$ cat config.mk
export PLATFORM = asap7
export DESIGN_NAME = penta_key_queue
export DESIGN_NICKNAME = d
export VERILOG_FILES = /design/src/rtl/penta_pkg.sv /design/src/rtl/sync_fifo.sv /design/src/rtl/penta_key_queue.sv
export SDC_FILE = /design/constraint.sdc
export NUM_CORES = 1
export LEC_CHECK = 0
export ABC_AREA = 1
export BUFFER_PORTS_ARGS = -buffer_cell BUFx4_ASAP7_75t_R
export CAP_MARGIN = 20
export CORE_MARGIN = 1
export CORE_UTILIZATION = 35
export CORNER = BC
export DETAILED_ROUTE_END_ITERATION = 8
export GPL_TIMING_DRIVEN = 0
export PLACE_DENSITY = 0.63
export SETUP_SLACK_MARGIN = 10.0
export SLEW_MARGIN = 5
export SYNTH_ARGS = -nofsm -noshare
export SYNTH_HDL_FRONTEND = slang
export SYNTH_HIERARCHICAL = 1
export SYNTH_MINIMUM_KEEP_SIZE = 0
export SYNTH_SLANG_ARGS = --single-unit
$ cat constraint.sdc
# times in ps, capacitances in fF
create_clock -name sysclk -period 250 [get_ports sysclk]
set_input_delay 12.5 -clock sysclk [delete_from_list [all_inputs] [get_ports sysclk]]
set_output_delay 12.5 -clock sysclk [all_outputs]
set_load 5 [all_outputs]
$ cat src/rtl/penta_pkg.sv
// Shared key definitions for the five-button front panel.
// Also used by the menu FSM, so the constants live here.
package penta_pkg;

  localparam int KEY_W    = 3;
  localparam int NUM_KEYS = 5;

  localparam logic [KEY_W-1:0] KEY0 = 3'd0;
  localparam logic [KEY_W-1:0] KEY1 = 3'd1;
  localparam logic [KEY_W-1:0] KEY2 = 3'd2;
  localparam logic [KEY_W-1:0] KEY3 = 3'd3;
  localparam logic [KEY_W-1:0] KEY4 = 3'd4;

  // Number of press pulses that are high in one cycle.
  function automatic logic [2:0] count_presses(input logic [NUM_KEYS-1:0] x);
    logic [2:0] n;
    n = 3'd0;
    for (int i = 0; i < NUM_KEYS; i++) begin
      n = n + {2'b00, x[i]};
    end
    return n;
  endfunction

  // Key code of the lowest pulse that is high; only meaningful when exactly one is set.
  function automatic logic [KEY_W-1:0] encode_key(input logic [NUM_KEYS-1:0] x);
    logic [KEY_W-1:0] code;
    code = KEY0;
    if (x[4]) code = KEY4;
    if (x[3]) code = KEY3;
    if (x[2]) code = KEY2;
    if (x[1]) code = KEY1;
    if (x[0]) code = KEY0;
    return code;
  endfunction

endpackage

$ cat src/rtl/sync_fifo.sv
// Small synchronous FIFO with a registered head-of-queue output.
// rd_data holds its last value while the FIFO is empty.
module sync_fifo #(
  parameter int  WIDTH  = 3,
  parameter int  DEPTH  = 4,
  localparam int ADDR_W = $clog2(DEPTH)
) (
  input  logic              clk,
  input  logic              reset,
  input  logic              push,
  input  logic [WIDTH-1:0]  push_data,
  input  logic              pop,
  output logic [WIDTH-1:0]  rd_data,
  output logic [ADDR_W:0]   count,
  output logic              full,
  output logic              empty
);

  localparam logic [ADDR_W:0] FULL_COUNT = (ADDR_W + 1)'(DEPTH);

  logic [WIDTH-1:0]  mem [DEPTH];
  logic [ADDR_W-1:0] wr_ptr;
  logic [ADDR_W-1:0] rd_ptr;
  logic [ADDR_W-1:0] rd_ptr_next;
  logic              pop_ok;
  logic              push_ok;
  logic [WIDTH-1:0]  head_next;

  assign full    = (count == FULL_COUNT);
  assign empty   = (count == '0);
  assign pop_ok  = pop & ~empty;
  // A full FIFO still accepts a push when the head leaves on the same edge.
  assign push_ok = push & (~full | pop_ok);

  // Pick the value the head register should show after this edge.
  always_comb begin
    head_next   = rd_data;
    rd_ptr_next = rd_ptr + ADDR_W'(pop_ok);
    if (push_ok && ((count == '0) || ((count == (ADDR_W + 1)'(1)) && pop_ok))) begin
      // Incoming entry becomes the head directly.
      head_next = push_data;
    end else if (pop_ok && (count > (ADDR_W + 1)'(1))) begin
      head_next = mem[rd_ptr_next];
    end
  end

  // Storage array write; contents need no reset because rd_data is reset separately.
  always_ff @(posedge clk) begin
    if (push_ok) begin
      mem[wr_ptr] <= push_data;
    end
  end

  // Pointers, occupancy and head register.
  always_ff @(posedge clk) begin
    if (reset) begin
      wr_ptr  <= '0;
      rd_ptr  <= '0;
      count   <= '0;
      rd_data <= '0;
    end else begin
      if (push_ok) wr_ptr <= wr_ptr + 1'b1;
      rd_ptr  <= rd_ptr_next;
      rd_data <= head_next;
      case ({push_ok, pop_ok})
        2'b10:   count <= count + 1'b1;
        2'b01:   count <= count - 1'b1;
        default: count <= count;
      endcase
    end
  end

endmodule

$ cat src/rtl/penta_key_queue.sv
// Encodes single-cycle debounced key presses into 3-bit codes and queues them
// for downstream control logic.
//
// Handshake: key_valid is high while a code is queued and key_code is the head.
// A transfer happens on a rising edge where key_valid & key_ready; key_valid and
// key_code never change while key_valid & !key_ready. key_ready only feeds
// next-state logic, and the press inputs never reach an output combinationally.
module penta_key_queue
  import penta_pkg::*;
#(
  parameter int  DEPTH  = 4,
  localparam int ADDR_W = $clog2(DEPTH)
) (
  input  logic              sysclk,
  input  logic              reset,
  input  logic              X0_deb,
  input  logic              X1_deb,
  input  logic              X2_deb,
  input  logic              X3_deb,
  input  logic              X4_deb,
  input  logic              key_ready,
  input  logic              flag_clr,
  output logic              key_valid,
  output logic [KEY_W-1:0]  key_code,
  output logic [ADDR_W:0]   key_count,
  output logic              overflow,
  output logic              collision
);

  logic [NUM_KEYS-1:0] presses;
  logic [2:0]          press_cnt;
  logic                push_req;
  logic                multi_press;
  logic [KEY_W-1:0]    press_code;
  logic                pop;
  logic                push_acc;
  logic                fifo_full;
  logic                fifo_empty;
  logic                overflow_set;

  assign presses     = {X4_deb, X3_deb, X2_deb, X1_deb, X0_deb};
  assign press_cnt   = count_presses(presses);
  assign push_req    = (press_cnt == 3'd1);
  assign multi_press = (press_cnt > 3'd1);
  assign press_code  = encode_key(presses);

  assign key_valid    = ~fifo_empty;
  assign pop          = key_valid & key_ready;
  assign push_acc     = push_req & (~fifo_full | pop);
  assign overflow_set = push_req & fifo_full & ~pop;

  sync_fifo #(
    .WIDTH (KEY_W),
    .DEPTH (DEPTH)
  ) u_fifo (
    .clk       (sysclk),
    .reset     (reset),
    .push      (push_acc),
    .push_data (press_code),
    .pop       (pop),
    .rd_data   (key_code),
    .count     (key_count),
    .full      (fifo_full),
    .empty     (fifo_empty)
  );

  // Sticky error flags; a new event in the clearing cycle keeps the flag set.
  always_ff @(posedge sysclk) begin
    if (reset) begin
      overflow  <= 1'b0;
      collision <= 1'b0;
    end else begin
      overflow  <= overflow_set | (overflow & ~flag_clr);
      collision <= multi_press  | (collision & ~flag_clr);
    end
  end

endmodule

$ cat asap7_excerpts/config.mk
# Excerpt of asap7/config.mk
# A value set with ?= is a default, which the design's own settings replace.
export DONT_USE_CELLS          = *x1p*_ASAP7* *xp*_ASAP7*
export DONT_USE_CELLS          += SDF* ICG*
export MIN_ROUTING_LAYER       ?= M2
export MIN_CLK_ROUTING_LAYER   ?= M4
export MAX_ROUTING_LAYER       ?= M7
$ cat asap7_excerpts/tech.lef
# Excerpt of asap7/lef/asap7_tech_1x_201209.lef
LAYER M2
  TYPE ROUTING ;
  DIRECTION HORIZONTAL ;
  WIDTH 0.018 ;
  PITCH 0.045 0.036 ;
END M2
LAYER M3
  TYPE ROUTING ;
  DIRECTION VERTICAL ;
  PITCH 0.036 ;
  WIDTH 0.018 ;
END M3
LAYER M4
  TYPE ROUTING ;
  DIRECTION HORIZONTAL ;
  PITCH 0.048 ;
  WIDTH 0.024 ;
END M4
LAYER M5
  TYPE ROUTING ;
  DIRECTION VERTICAL ;
  PITCH 0.048 ;
  WIDTH 0.024 ;
END M5
LAYER M6
  TYPE ROUTING ;
  DIRECTION HORIZONTAL ;
  PITCH 0.064 ;
  WIDTH 0.032 ;
END M6
LAYER M7
  TYPE ROUTING ;
  DIRECTION VERTICAL ;
  PITCH 0.064 ;
  WIDTH 0.032 ;
  TYPE ROUTING ;
  DIRECTION VERTICAL ;
END M7
# Excerpt of asap7/lef/asap7sc7p5t_28_R_1x_220121a.lef
SITE asap7sc7p5t
  CLASS CORE ;
  SIZE 0.054 BY 0.270 ;
END asap7sc7p5t
$ cat asap7_excerpts/setRC.tcl
# Excerpt of asap7/setRC.tcl
# kohm/um and fF/um, for estimates until the routed wires are extracted.
set_layer_rc -layer M2 -resistance 4.62311E-02 -capacitance 1.84542E-01
set_layer_rc -layer M3 -resistance 3.63251E-02 -capacitance 1.53955E-01
set_layer_rc -layer M4 -resistance 2.03083E-02 -capacitance 1.89434E-01
set_layer_rc -layer M5 -resistance 1.93005E-02 -capacitance 1.71593E-01
set_layer_rc -layer M6 -resistance 1.18619E-02 -capacitance 1.76146E-01
set_layer_rc -layer M7 -resistance 1.25311E-02 -capacitance 1.47030E-01
set_wire_rc -signal -resistance 3.23151E-02 -capacitance 1.73323E-01
set_wire_rc -clock -resistance 5.13971E-02 -capacitance 1.44549E-01
$ cat asap7_excerpts/cells.lib
/* Excerpt of the cell library that the flow read, with its values unchanged. It holds, for a
   selection of cell families, the type with the most instances after synthesis of run 1. Some cells
   of the worst setup path after layout of run 1 are included. Delay tables are given for some arcs
   of that path, cut to the rows and columns near its slews and loads. The other tables are samples,
   cut to their first index points. All files have the units and conditions of the first. Other
   cells, attributes and tables are omitted. */
/* asap7/lib/NLDM/asap7sc7p5t_AO_RVT_FF_nldm_211120.lib.gz */
library (asap7sc7p5t_AO_RVT_FF_nldm_211120) {
  delay_model : table_lookup;
  capacitive_load_unit (1,ff);
  leakage_power_unit : "1pW";
  time_unit : "1ps";
  voltage_unit : "1V";
  nom_temperature : 0;
  nom_voltage : 0.77;
  operating_conditions (PVT_0P77V_0C) {
    process : 1;
    temperature : 0;
    voltage : 0.77;
  }
  power_lut_template (power_template_7x7_x1) {
    variable_1 : input_transition_time;
    variable_2 : total_output_net_capacitance;
  }
  cell (AOI21x1_ASAP7_75t_R) {
    area : 0.11664;
    leakage_power () {
      value : 80.7926;
    }
    pin (Y) {
      direction : output;
      function : "(!A1 * !B) + (!A2 * !B)";
      internal_power () {
        related_pin : "B";
        when : "(!A1 * !A2)";
        rise_power (power_template_7x7_x1) {
          index_1 ("5, 10, 20");
          index_2 ("0.36, 0.72, 1.44");
          values ( \
            "0.3248, 0.329582, 0.334552", \
            "0.319334, 0.321987, 0.326667", \
            "0.323579, 0.324528, 0.326231" \
          );
        }
      }
    }
    pin (A1) {
      direction : input;
      capacitance : 1.23979;
    }
    pin (A2) {
      direction : input;
      capacitance : 1.08977;
    }
    pin (B) {
      direction : input;
      capacitance : 1.24162;
    }
  }
}
/* asap7/lib/NLDM/asap7sc7p5t_INVBUF_RVT_FF_nldm_220122.lib.gz */
library (asap7sc7p5t_INVBUF_RVT_FF_nldm_211120) {
  lu_table_template (delay_template_7x7_x1) {
    variable_1 : input_net_transition;
    variable_2 : total_output_net_capacitance;
  }
  cell (BUFx6f_ASAP7_75t_R) {
    area : 0.1458;
    pin (Y) {
      direction : output;
      function : "A";
      timing () {
        related_pin : "A";
        timing_sense : positive_unate;
        timing_type : combinational;
        cell_fall (delay_template_7x7_x1) {
          index_1 ("10, 20");
          index_2 ("5.76, 11.52");
          values ( \
            "14.9841, 17.745", \
            "18.0847, 20.795" \
          );
        }
      }
    }
    pin (A) {
      direction : input;
      capacitance : 1.33316;
    }
  }
  cell (INVx1_ASAP7_75t_R) {
    area : 0.04374;
    leakage_power () {
      value : 32.6162;
    }
    pin (Y) {
      direction : output;
      function : "!A";
    }
    pin (A) {
      direction : input;
      capacitance : 0.683716;
    }
  }
}
/* asap7/lib/NLDM/asap7sc7p5t_SIMPLE_RVT_FF_nldm_211120.lib.gz */
library (asap7sc7p5t_SIMPLE_RVT_FF_nldm_250407) {
  lu_table_template (delay_template_7x7) {
    variable_1 : input_net_transition;
    variable_2 : total_output_net_capacitance;
  }
  cell (NAND2x1_ASAP7_75t_R) {
    area : 0.08748;
    cell_leakage_power : 73.0228;
    leakage_power () {
      value : 73.0228;
    }
    pin (Y) {
      direction : output;
      function : "(!A) + (!B)";
    }
    pin (A) {
      direction : input;
      capacitance : 1.07898;
    }
    pin (B) {
      direction : input;
      capacitance : 1.08055;
    }
  }
  cell (NOR2x1_ASAP7_75t_R) {
    area : 0.08748;
    cell_leakage_power : 45.8729;
    leakage_power () {
      value : 45.8729;
    }
    pin (Y) {
      direction : output;
      function : "(!A * !B)";
      timing () {
        related_pin : "A";
        timing_sense : negative_unate;
        timing_type : combinational;
        cell_fall (delay_template_7x7) {
          index_1 ("10, 20");
          index_2 ("1.44, 2.88");
          values ( \
            "10.2766, 13.7406", \
            "13.0528, 16.8839" \
          );
        }
      }
    }
    pin (A) {
      direction : input;
      capacitance : 1.08944;
    }
    pin (B) {
      direction : input;
      capacitance : 1.10419;
    }
  }
  cell (XOR2x2_ASAP7_75t_R) {
    area : 0.16038;
    pin (Y) {
      direction : output;
      function : "(A * !B) + (!A * B)";
      timing () {
        related_pin : "A";
        timing_sense : non_unate;
        timing_type : combinational;
        cell_rise (delay_template_7x7) {
          index_1 ("20, 40");
          index_2 ("2.88, 5.76, 11.52");
          values ( \
            "30.1879, 34.6614, 42.7134", \
            "34.001, 38.463, 46.5056" \
          );
        }
      }
    }
    pin (A) {
      direction : input;
      capacitance : 0.995826;
    }
    pin (B) {
      direction : input;
      capacitance : 1.08174;
    }
  }
}
/* asap7/lib/NLDM/asap7sc7p5t_SEQ_RVT_FF_nldm_220123.lib */
library (asap7sc7p5t_SEQ_RVT_FF_nldm_220123) {
  lu_table_template (delay_template_7x7) {
    variable_1 : input_net_transition;
    variable_2 : total_output_net_capacitance;
  }
  power_lut_template (passive_power_template_7x1) {
    variable_1 : input_transition_time;
  }
  cell (DFFHQNx1_ASAP7_75t_R) {
    area : 0.2916;
    leakage_power () {
      value : 150.698;
    }
    pin (QN) {
      direction : output;
      function : "IQN";
      timing () {
        related_pin : "CLK";
        timing_sense : non_unate;
        timing_type : rising_edge;
        cell_fall (delay_template_7x7) {
          index_1 ("10, 20, 40");
          index_2 ("0.72, 1.44, 2.88");
          values ( \
            "33.746, 37.3171, 43.095", \
            "36.461, 40.0331, 45.8049", \
            "40.3932, 43.9543, 49.7248" \
          );
        }
      }
    }
    pin (CLK) {
      direction : input;
      capacitance : 0.52201;
      internal_power () {
        when : "(!D * !QN)";
        fall_power (passive_power_template_7x1) {
          index_1 ("5, 10");
          values ( \
            "0.729938, 0.724046" \
          );
        }
      }
    }
    pin (D) {
      direction : input;
      capacitance : 0.62135;
    }
    ff (IQN,IQNN) {
      clocked_on : "CLK";
      next_state : "!D";
    }
  }
}
; Use of the excerpt's cells after synthesis of run 1
[synth_cell_usage]
columns = cell_type, count, total_area_um2
row1 = INVx1, 36, 1.575
row2 = NOR2x1, 25, 2.187
row3 = DFFHQNx1, 24, 6.998
row4 = NAND2x1, 23, 2.012
row5 = AOI21x1, 20, 2.333
row6 = XOR2x2, 4, 0.642
row7 = BUFx6f, 2, 0.292
row8 = types not in the excerpt (20), 60, 6.751
row9 = all cells, 194, 22.789

; Worst setup path after layout of run 1, arc by arc
; With extracted wires. A load is pins plus wire; the timer also models wire resistance, so a delay can differ from the table's value at that load.
[layout_launch]
kind = register -> register
launch_clock_arrival_ps = 37.0
[layout_path_arcs]
columns = cell_type, arc, edges, input_wire_delay_ps, input_slew_ps, fanout, load_fF, arc_delay_ps, out_arrival_ps
row1 = DFFHQNx1, CLK -> QN, rise -> fall, 0.0, 32.6, 1, 1.38, 42.1, 79.1
row2 = BUFx6f, A -> Y, fall -> fall, 0.1, 16.9, 5, 8.33, 17.7, 96.9
row3 = NAND3x2, C -> Y, fall -> rise, 1.7, 12.6, 3, 4.39, 17.7, 116.3
row4 = INVx2, A -> Y, rise -> fall, 0.3, 23.7, 3, 2.69, 9.9, 126.4
row5 = NOR2x1, A -> Y, fall -> rise, 0.2, 12.3, 1, 0.59, 8.1, 134.7
row6 = BUFx2, A -> Y, rise -> rise, 0.0, 8.5, 5, 6.38, 20.7, 155.4
row7 = OAI21x1, B -> Y, rise -> fall, 0.7, 23.0, 6, 5.83, 21.9, 178.1
row8 = XOR2x2, A -> Y, fall -> rise, 0.5, 32.7, 6, 7.22, 38.3, 217.0
row9 = NAND2x1, B -> Y, rise -> fall, 1.4, 27.9, 1, 1.16, 9.8, 228.2
row10 = AOI21x1, A2 -> Y, fall -> rise, 0.1, 12.7, 1, 1.32, 10.9, 239.1
row11 = NOR2x1, A -> Y, rise -> fall, 0.2, 17.4, 1, 1.44, 12.3, 251.6
row12 = AOI21x1, A2 -> Y, fall -> rise, 0.2, 13.6, 1, 0.74, 9.5, 261.3
[layout_path_end]
t_arrival_ps = 261.3
t_required_ps = 278.2
slack_ps = 16.8

==> results of run 1 <==
-- routing by layer --
metal / up-vias / global-route usage (%)
M4: 11 / 0.8516
M1: 657 / -
M6: 0 / 0
M2: 777 / 9.886
M5: 0 / 1.860
M3: 30 / 9.256
M7: - / 0
-- registers in the layout, summed over array words and instances (netlist names) --
signal / cells
collision: 1
overflow: 1
u_fifo/rd_data: 3
u_fifo/rd_ptr: 2
u_fifo/count: 3
u_fifo/wr_ptr: 2
u_fifo/mem: 12
-- cells in the final DEF (no fill, tap or decap) --
master	count
INVx2	4
OA21x2	1
BUFx4	17
NAND3x2	1
AOI21x1	20
BUFx2	10
FAx1	1
AND5x1	1
AND3x1	2
BUFx3	7
AND3x4	2
AND2x2	3
AO21x1	15
NAND2x1	23
NAND2x2	1
NOR2x1	25
AOI22x1	1
XOR2x2	4
AND2x4	2
OAI21x1	6
OA211x2	2
DFFHQNx1	24
NOR3x1	1
BUFx6f	3
INVx1	35
NAND3x1	5
INVx3	3
OR2x2	2
NOR2x2	5
-- logic make-up after synthesis --
| logic type | after synthesis |
|---|---|
| simple gates | 73 |
| buf+inv | 47 |
| compound gates | 45 |
| flops | 24 |
| xor+xnor | 4 |
| fa+ha+maj | 1 |
-- per-stage QoR --
step | util, % | total power, W
3_5_place_dp | 41.89 | 0.0006086
2_1_floorplan | - | 0.0005553
3_3_place_gp | 41.89 | 0.0006077
6_report | 44.13 | 0.0006934
4_1_cts | 43.83 | 0.0006882
5_1_grt | 44.13 | 0.0007158
-- where the power goes --
group | switching (W) | internal (W) | total [W] | leakage [nW]
registers | 0.0000258 | 0.000213 | 0.000239 | 3.83
clock network | 0.0000494 | 0.0000189 | 0.0000683 | 0.179
logic | 0.000216 | 0.000170 | 0.000386 | 13.2
total | 0.000291 | 0.000403 | 0.000693 | 17.2
-- worst min-delay path, stage by stage --
cell	delay, ps
BUFx2	10
BUFx4	16
BUFx2	14
AOI21x1	6
-- timing repair --
item,in CTS,in global routing
setup endpoints to repair,3,4
endpoints found under the hold margin,2,0
resized for setup,1,1
pin swaps,1,4
setup buffers,5,2
hold buffers,4,0
-- cell type report --
class | instances | share of cell area, %
timing repair buffer | 28 | 9.768
sequential | 24 | 25.34
inverter | 41 | 6.917
clock buffer | 3 | 0.7920
tap | 58 | 6.125
buffer | 6 | 2.165
clock inverter | 1 | 0.2640
multi-input combinational | 123 | 48.63
-- path summary, 6_finish.rpt --
kind	from	endpoint	slack, ps	cells after the start
hold / removal	reset	overflow$_SDFF_PP0_	7	4
hold reg to reg	u_fifo/mem[3][0]$_DFFE_PP_	u_fifo/mem[3][0]$_DFFE_PP_	48	2
setup reg to reg	u_fifo/count[0]$_SDFFE_PP0P_	u_fifo/rd_data[1]$_SDFFE_PP0P_	17	11
setup / recovery	u_fifo/count[0]$_SDFFE_PP0P_	u_fifo/rd_data[1]$_SDFFE_PP0P_	17	11
==> flow_summary.yaml, run 1 <==
final_layout:
  fillers: 361
  stdcell_count: 284
  multi_input_area_um2: 13.43
  final_area_um2: 27.61
  area.sequential_um2: 6.998
  layout.nets: 237
  drive_gt1_share_pct: 29.65
  area_growth_pct: 21.17
  insertedDiodeCount: 0
outcome:
  run_status: "finished, final reports clean"
routing:
  m2_length_um: 154
  antenna_left: 0
  drtIter0Drc: 12
  drc: 0
  top_layer: "M5"
  firstDrtPassIters: 2
  via_per_inst: 5.194
  routed_wl_um: 346
  m4_length_um: 11
  route.m3.wl_um: 168
  via_count: 1475
  wl_per_cell_um: 1.218
timing:
  finalCritPeriodShare_pct: 93.27
  setup_viol: 0
  maxSlewHeadroom_pct: 86.59
  slew_viol_final: 0
  tightest_slew_ps: 42.90
  timing.fmax_ghz: 4.289
  min_period_ps: 233.2
  tns_ps: 0
  rsz0062_at_grt: "yes"
  fin_ws_ps: 16.83
  timing.hold.ws_ps: 6.517
  hold_viol: 0
  fin_skew_ps: 2.859
place:
  place.detailed.hpwl_um: 276.6
  gp_congestion: 0.5170
  port_buffers: 17
  place_inst: 269
  pre_cts_slack_ps: -28.03
  placed_area_um2: 26.21
synthesis:
  yosysSeqAreaShare_pct: 30.71
  synth_cell_type_count: 27
  ys.flop_type: "DFFHQNx1"
  synth-compound-area-share_pct: 21.18
  synth_top_area_share_pct: 30.71
  synth_comb_area_leader: "simple AND/OR/NAND/NOR gates"
  ys_seq_elements: 24
  synthSimpleGateAreaFrac_pct: 33.46
  syn-cell-area_um2: 22.79
  synthXorXnorAreaFrac_pct: 2.815
  synth.most_common_cell: "INVx1"
  synthAdderAreaFrac_pct: 0.8957
  synth-warning-count: 33
  syn_avg_cell_area_um2: 0.1175
  synth_cells: 194
  synth_area_leader_cell: "DFFHQNx1"
  synth_nets: 204
  synth_common_cells: "36 x INVx1, 25 x NOR2x1, 24 x DFFHQNx1"
  synthTopCellsByArea: "DFFHQNx1 31%, AOI21x1 10%, NOR2x1 9.6%, NAND2x1 8.8%, INVx1 6.9%"
  async_flop_share_pct: 0
setup_path:
  worst_setup_path_end_kind: "register"
  required_ps: 278
  cp_top_family: "buffers and inverters"
  worst-path-buf-inv: 3
  path_class: "reg -> reg"
  critPathArrivalTime_ps: 261
  critPathLaunchType: "register"
  cp_cell_sequence: "BUFx6f, NAND3x2, INVx2, NOR2x1, BUFx2, OAI21x1, XOR2x2, NAND2x1, AOI21x1, NOR2x1, AOI21x1"
  crit_fanout: 6
  slowest_stage: "DFFHQNx1"
  slowest_delay_ps: 42
grt:
  grt_pass1_vias: 1453
  grt_max_degree: 15
  grt_usage_pct: 4.512
  gr-total-overflow: 0
  grt_pass1_wl_um: 599
pwr:
  power_leakage_nw: 17.21
  irDropWorstVdd_mv: 4.054
  p_per_area_nw_per_um2: 25110
clock_tree:
  cts-root-buf: "BUFx2"
  cts_tree: "built"
  clk_pin_slew_ps: 33
  ctsLongestPathBuffers: 2
  cts-htree-levels: 1
  cts.sinks: 24
  cts_inserted_buffers: 3
  clk_latency_ps: 38
floorplan:
  core_area_um2: 62.58
  start_util_pct: 36.42
  dieArea_um2: 101.4
  die_w_um: 10.07
  die_h_um: 10.07
  pin_count: 18
  rows: 29
worst_hold_path:
  hp-class: "in -> reg"
run:
  drv_cap: 0
Power figures use the tool's default switching activity.
==> inputs of run 2 (changes only) <==
==> constraint.sdc (replaced) <==
# times in ps, capacitances in fF
create_clock -name sysclk -period 235 [get_ports sysclk]
set_input_delay 11.75 -clock sysclk [delete_from_list [all_inputs] [get_ports sysclk]]
set_output_delay 11.75 -clock sysclk [all_outputs]
set_load 5 [all_outputs]
==> flow_summary.yaml, run 2 (synthesized netlist as in run 1, its figures left out) <==
clock_tree:
  cts_tree: "built"
  cts-root-buf: "BUFx2"
  cts.sinks: 24
  cts_inserted_buffers: 3
  clk_latency_ps: 37
  clk_pin_slew_ps: 33
  ctsLongestPathBuffers: 2
  cts-htree-levels: 1
routing:
  m4_length_um: 17
  via_per_inst: 5.058
  via_count: 1477
  top_layer: "M5"
  routed_wl_um: 336
  route.m3.wl_um: 156
  firstDrtPassIters: 2
  drtIter0Drc: 18
  m2_length_um: 152
  antenna_left: 0
  wl_per_cell_um: 1.151
  drc: 0
place:
  port_buffers: 17
  place.detailed.hpwl_um: 275.7
  pre_cts_slack_ps: -33.25
  gp_congestion: 0.5155
floorplan:
  die_h_um: 10.07
  pin_count: 18
  core_area_um2: 62.58
  die_w_um: 10.07
  start_util_pct: 36.42
  dieArea_um2: 101.4
  rows: 29
setup_path:
  crit_fanout: 7
  path_class: "reg -> reg"
  critPathArrivalTime_ps: 246
  worst_setup_path_end_kind: "register"
  critPathLaunchType: "register"
  required_ps: 262
timing:
  timing.fmax_ghz: 4.564
  rsz0062_at_grt: "yes"
  maxSlewHeadroom_pct: 85.98
  fin_skew_ps: 3.133
  setup_viol: 0
  min_period_ps: 219.1
  finalCritPeriodShare_pct: 93.23
  fin_ws_ps: 15.91
  tightest_slew_ps: 44.86
  timing.hold.ws_ps: 6.039
  slew_viol_final: 0
  hold_viol: 0
final_layout:
  largest_reg_flops: 12
  final_common_cell: "INVx1"
  reg_top3: "u_fifo/mem (12), u_fifo/count (3), u_fifo/rd_data (3)"
  post-route-util_pct: 45.46
  fillers: 355
  area_growth_pct: 24.82
  top_register: "u_fifo/mem"
  layout.nets: 245
  insertedDiodeCount: 0
  final_cell_mix: "35 x INVx1, 24 x NOR2x1, 24 x DFFHQNx1"
  drive_gt1_share_pct: 32.48
pwr:
  p_per_area_nw_per_um2: 26790
  power_leakage_nw: 18.08
  irDropWorstVdd_mv: 5.001
grt:
  grt_max_degree: 15
  grt_pass1_vias: 1383
  gr-total-overflow: 0
  grt_usage_pct: 4.556
  grt_pass1_wl_um: 607
run:
  drv_cap: 0
outcome:
  run_status: "finished, final reports clean"
worst_hold_path:
  hp-class: "in -> reg"
run 2: cell types whose count changed in the layout (fill, tap and decap cells not counted):
| cell | delta |
|---|---|
| BUFx2 | -1 |
| BUFx3 | +8 |
| BUFx6f | +1 |
| NOR2x1 | -1 |
| NOR2x2 | +1 |
run 2: report_power, final:
group | switching, W | internal [W] | leakage, nW
Clock | 0.0000513 | 0.0000201 | 0.179
Sequential | 0.0000282 | 0.000227 | 3.83
Combinational | 0.000233 | 0.000203 | 14.1
Total | 0.000312 | 0.000450 | 18.1
run 2: area by class of cell:
cell class | instances | area (um2) | share of cell area, %
multi-input cells | 123 | 13.49 | 47.41
clock inverters | 1 | 0.07290 | 0.2563
flip-flops and latches | 24 | 6.998 | 24.60
plain buffers | 6 | 0.6707 | 2.358
well taps | 58 | 1.691 | 5.946
clock buffers | 3 | 0.2187 | 0.7688
repair buffers | 36 | 3.397 | 11.94
inverters | 41 | 1.910 | 6.715
run 2: stage by stage:
step	area (um2)	setup TNS (ps)	power, W	instances
after detailed placement	26.35	-538.0	0.0006525	269
final	28.45	0	0.0007621	292
after global placement	26.35	-501.9	0.0006515	269
after floorplan	22.92	0	0.0005952	194
after global routing	28.45	0	0.0007927	292
after CTS	27.57	0	0.0007407	282
run 2: final timing paths:
kind / start / to / slack (ps) / depth (start not counted)
hold / removal: reset / collision$_SDFF_PP0_ / 6 / 4
setup reg to reg: u_fifo/count[1]$_SDFFE_PP0P_ / u_fifo/rd_data[2]$_SDFFE_PP0P_ / 16 / 11
setup / recovery: u_fifo/count[1]$_SDFFE_PP0P_ / u_fifo/rd_data[2]$_SDFFE_PP0P_ / 16 / 11
hold reg to reg: u_fifo/rd_data[2]$_SDFFE_PP0P_ / u_fifo/rd_data[2]$_SDFFE_PP0P_ / 48 / 3
run 2: timing repair:
action / in CTS / in global routing
endpoints found under the setup margin: 15 / 12
setup buffers: 5 / 10
hold buffers: 4 / 0
endpoints found under the hold margin: 2 / 0
pin swaps: 2 / 12
gates resized for setup: 4 / 0
run 2: metal layers:
metal | global-route usage [%] | vias up
M1 | - | 673
M5 | 1.648 | 0
M2 | 11.07 | 753
M3 | 8.505 | 42
M7 | 0 | -
M4 | 0.9732 | 9
M6 | 0 | 0
run 2: worst max-delay path: stages, from the launching register on:
cell	delay (ps)
DFFHQNx1	42
BUFx6f	18
NAND3x2	14
INVx2	9
NOR2x1	8
BUFx3	16
OAI21x1	19
XOR2x2	39
NAND2x1	10
AOI21x1	11
NOR2x1	10
AOI21x1	9
==> inputs of run 3 (changes only) <==
--- a/config.mk
+++ b/config.mk
@@ -11,13 +11,13 @@
 export CORE_MARGIN = 1
 export CORE_UTILIZATION = 35
 export CORNER = BC
+export CTS_BUF_LIST = BUFx8_ASAP7_75t_R
 export DETAILED_ROUTE_END_ITERATION = 8
 export GPL_TIMING_DRIVEN = 0
+export MAX_ROUTING_LAYER = M5
 export PLACE_DENSITY = 0.63
 export SETUP_SLACK_MARGIN = 10.0
 export SLEW_MARGIN = 5
 export SYNTH_ARGS = -nofsm -noshare
 export SYNTH_HDL_FRONTEND = slang
-export SYNTH_HIERARCHICAL = 1
-export SYNTH_MINIMUM_KEEP_SIZE = 0
 export SYNTH_SLANG_ARGS = --single-unit
==> flow_summary.yaml, run 3 <==
worst_hold_path:
  hp-class: "in -> reg"
final_layout:
  largest_reg_flops: 12
  area_growth_pct: 17.97
  insertedDiodeCount: 0
  final_area_um2: 26.80
  final_cell_mix: "29 x INVx1, 24 x DFFHQNx1, 20 x NAND2x1"
  drive_gt1_share_pct: 31.22
  layout.nets: 216
  reg_top3: "u_fifo.mem (12), u_fifo.count (3), u_fifo.rd_data (3)"
  top_register: "u_fifo.mem"
  final_common_cell: "INVx1"
clock_tree:
  clk_pin_slew_ps: 14
  cts_inserted_buffers: 3
  ctsLongestPathBuffers: 2
  cts.sinks: 24
  cts_resized: 0
  cts-root-buf: "BUFx8"
  cts_tree: "built"
  cts-htree-levels: 1
  clk_latency_ps: 35
synthesis:
  syn_avg_cell_area_um2: 0.1241
  synthXorXnorAreaFrac_pct: 2.118
  yosysSeqAreaShare_pct: 30.81
  synth_common_cells: "29 x INVx1, 24 x DFFHQNx1, 20 x NAND2x1"
  synth-compound-area-share_pct: 22.21
  synthAdderAreaFrac_pct: 0.8986
  async_flop_share_pct: 0
  synthSimpleGateAreaFrac_pct: 35.69
  synth.most_common_cell: "INVx1"
  synth-warning-count: 1
  syn-cell-area_um2: 22.72
  synth_top_area_share_pct: 30.81
  synthTopCellsByArea: "DFFHQNx1 31%, AOI21x1 9.8%, NAND2x1 7.7%, NAND3x1 6.4%, NOR2x1 5.8%"
  ys.flop_type: "DFFHQNx1"
  synth_cells: 183
  ys_seq_elements: 24
  synth_area_leader_cell: "DFFHQNx1"
  synth_nets: 193
  synth_cell_type_count: 28
  synth_comb_area_leader: "simple AND/OR/NAND/NOR gates"
setup_path:
  path_class: "reg -> reg"
  crit_fanout: 7
  critPathArrivalTime_ps: 222
  critPathLaunchType: "register"
  required_ps: 260
  worst_setup_path_end_kind: "register"
routing:
  firstDrtPassIters: 2
  via_count: 1386
  route.m3.wl_um: 156
  drc: 0
  drtIter0Drc: 25
  via_per_inst: 5.270
  m4_length_um: 14
  wl_per_cell_um: 1.304
  m2_length_um: 163
  routed_wl_um: 343
  antenna_left: 0
place:
  gp_congestion: 0.5505
  port_buffers: 16
  placed_area_um2: 26.04
  place.detailed.hpwl_um: 287.2
floorplan:
  rows: 29
  core_area_um2: 62.58
  pin_count: 18
  start_util_pct: 36.30
  die_h_um: 10.06
  dieArea_um2: 101.1
  die_w_um: 10.06
pwr:
  irDropWorstVdd_mv: 4.425
  power_leakage_nw: 16.70
  p_per_area_nw_per_um2: 27490
timing:
  rsz0062_at_grt: "no"
  hold_viol: 0
  timing.fmax_ghz: 5.075
  fin_skew_ps: 1.409
  finalCritPeriodShare_pct: 83.85
  slew_viol_final: 0
  maxSlewHeadroom_pct: 78.88
  tns_ps: 0
  tightest_slew_ps: 67.58
  setup_viol: 0
  min_period_ps: 197.0
grt:
  gr-total-overflow: 0
  grt_max_degree: 15
  grt_pass1_wl_um: 601
  grt_pass1_vias: 1370
  grt_usage_pct: 6.022
run:
  drv_cap: 0
outcome:
  run_status: "finished, final reports clean"
-- run 3: cell families (layout without fill, tap and decap cells) --
group,Yosys count,in the layout
xor gates and xnor gates,3,3
and+or+nand+nor,72,72
DFF,24,24
adders and majority gates,1,1
AOI/OAI and AO/OA,46,46
buffers and inverters,37,59
-- run 3: worst paths after layout --
kind         slack, ps                             end  cells past startpoint                            from
max reg2reg         38  u_fifo.rd_data[0]$_SDFFE_PP0P_                      7    u_fifo.count[0]$_SDFFE_PP0P_
max                 38  u_fifo.rd_data[0]$_SDFFE_PP0P_                      7    u_fifo.count[0]$_SDFFE_PP0P_
min                  1            collision$_SDFF_PP0_                      3                        flag_clr
min reg2reg         47  u_fifo.rd_data[1]$_SDFFE_PP0P_                      3  u_fifo.rd_data[1]$_SDFFE_PP0P_
-- run 3: final cells by class --
cell class	count	area, um2
inverters	34	1.589
flip-flops and latches	24	6.998
fillers	333	35.78
clock buffers	3	0.5249
plain buffers	3	0.2916
multi-input cells	122	13.84
repair buffers	18	1.793
clock inverters	1	0.07290
well taps	58	1.691
-- run 3: repair_timing --
| action | in CTS | in global routing |
|---|---|---|
| hold buffers | 1 | 0 |
| hold endpoints to repair | 6 | 0 |
| endpoints found under the setup margin | 0 | 9 |
| setup buffers | 0 | 1 |
-- run 3: critical path, cell delays in order (launching register included) --
cell      delay (ps)
DFFHQNx1          54
INVx3             14
OAI21x1           32
XOR2x2            44
NAND2x1           11
AOI21x1           11
OAI21x1            9
AOI21x1            9
-- run 3: per-stage QoR --
| stage | power [W] | utilization (%) | std cells | setup WS [ps] | hold slack, ps |
|---|---|---|---|---|---|
| after floorplan | 0.0005754 | - | 183 | 10.62 | 21.46 |
| after global placement | 0.0006264 | 41.61 | 257 | -25.60 | 32.48 |
| after detailed placement | 0.0006279 | 41.61 | 257 | -26.51 | 32.59 |
| after CTS | 0.0007403 | 42.68 | 262 | 15.15 | 0.9972 |
| after global routing | 0.0007608 | 42.82 | 263 | 32.03 | 2.123 |
| final | 0.0007367 | 42.82 | 263 | 37.96 | 1.100 |
-- run 3: power breakdown --
group	switching [W]	total, W	internal, W
Sequential	0.0000250	0.000254	0.000229
Combinational	0.000219	0.000368	0.000149
Clock	0.0000537	0.000114	0.0000604
-- run 3: layer usage --
| layer | share of wire, % | track usage [%] | vias to the layer above |
|---|---|---|---|
| M1 | - | - | 621 |
| M2 | 48 | 11.10 | 729 |
| M3 | 45 | 8.642 | 29 |
| M4 | 4.1 | 1.217 | 7 |
| M5 | 2.6 | 1.648 | 0 |
| M6 | 0 | - | 0 |
| M7 | 0 | - | - |
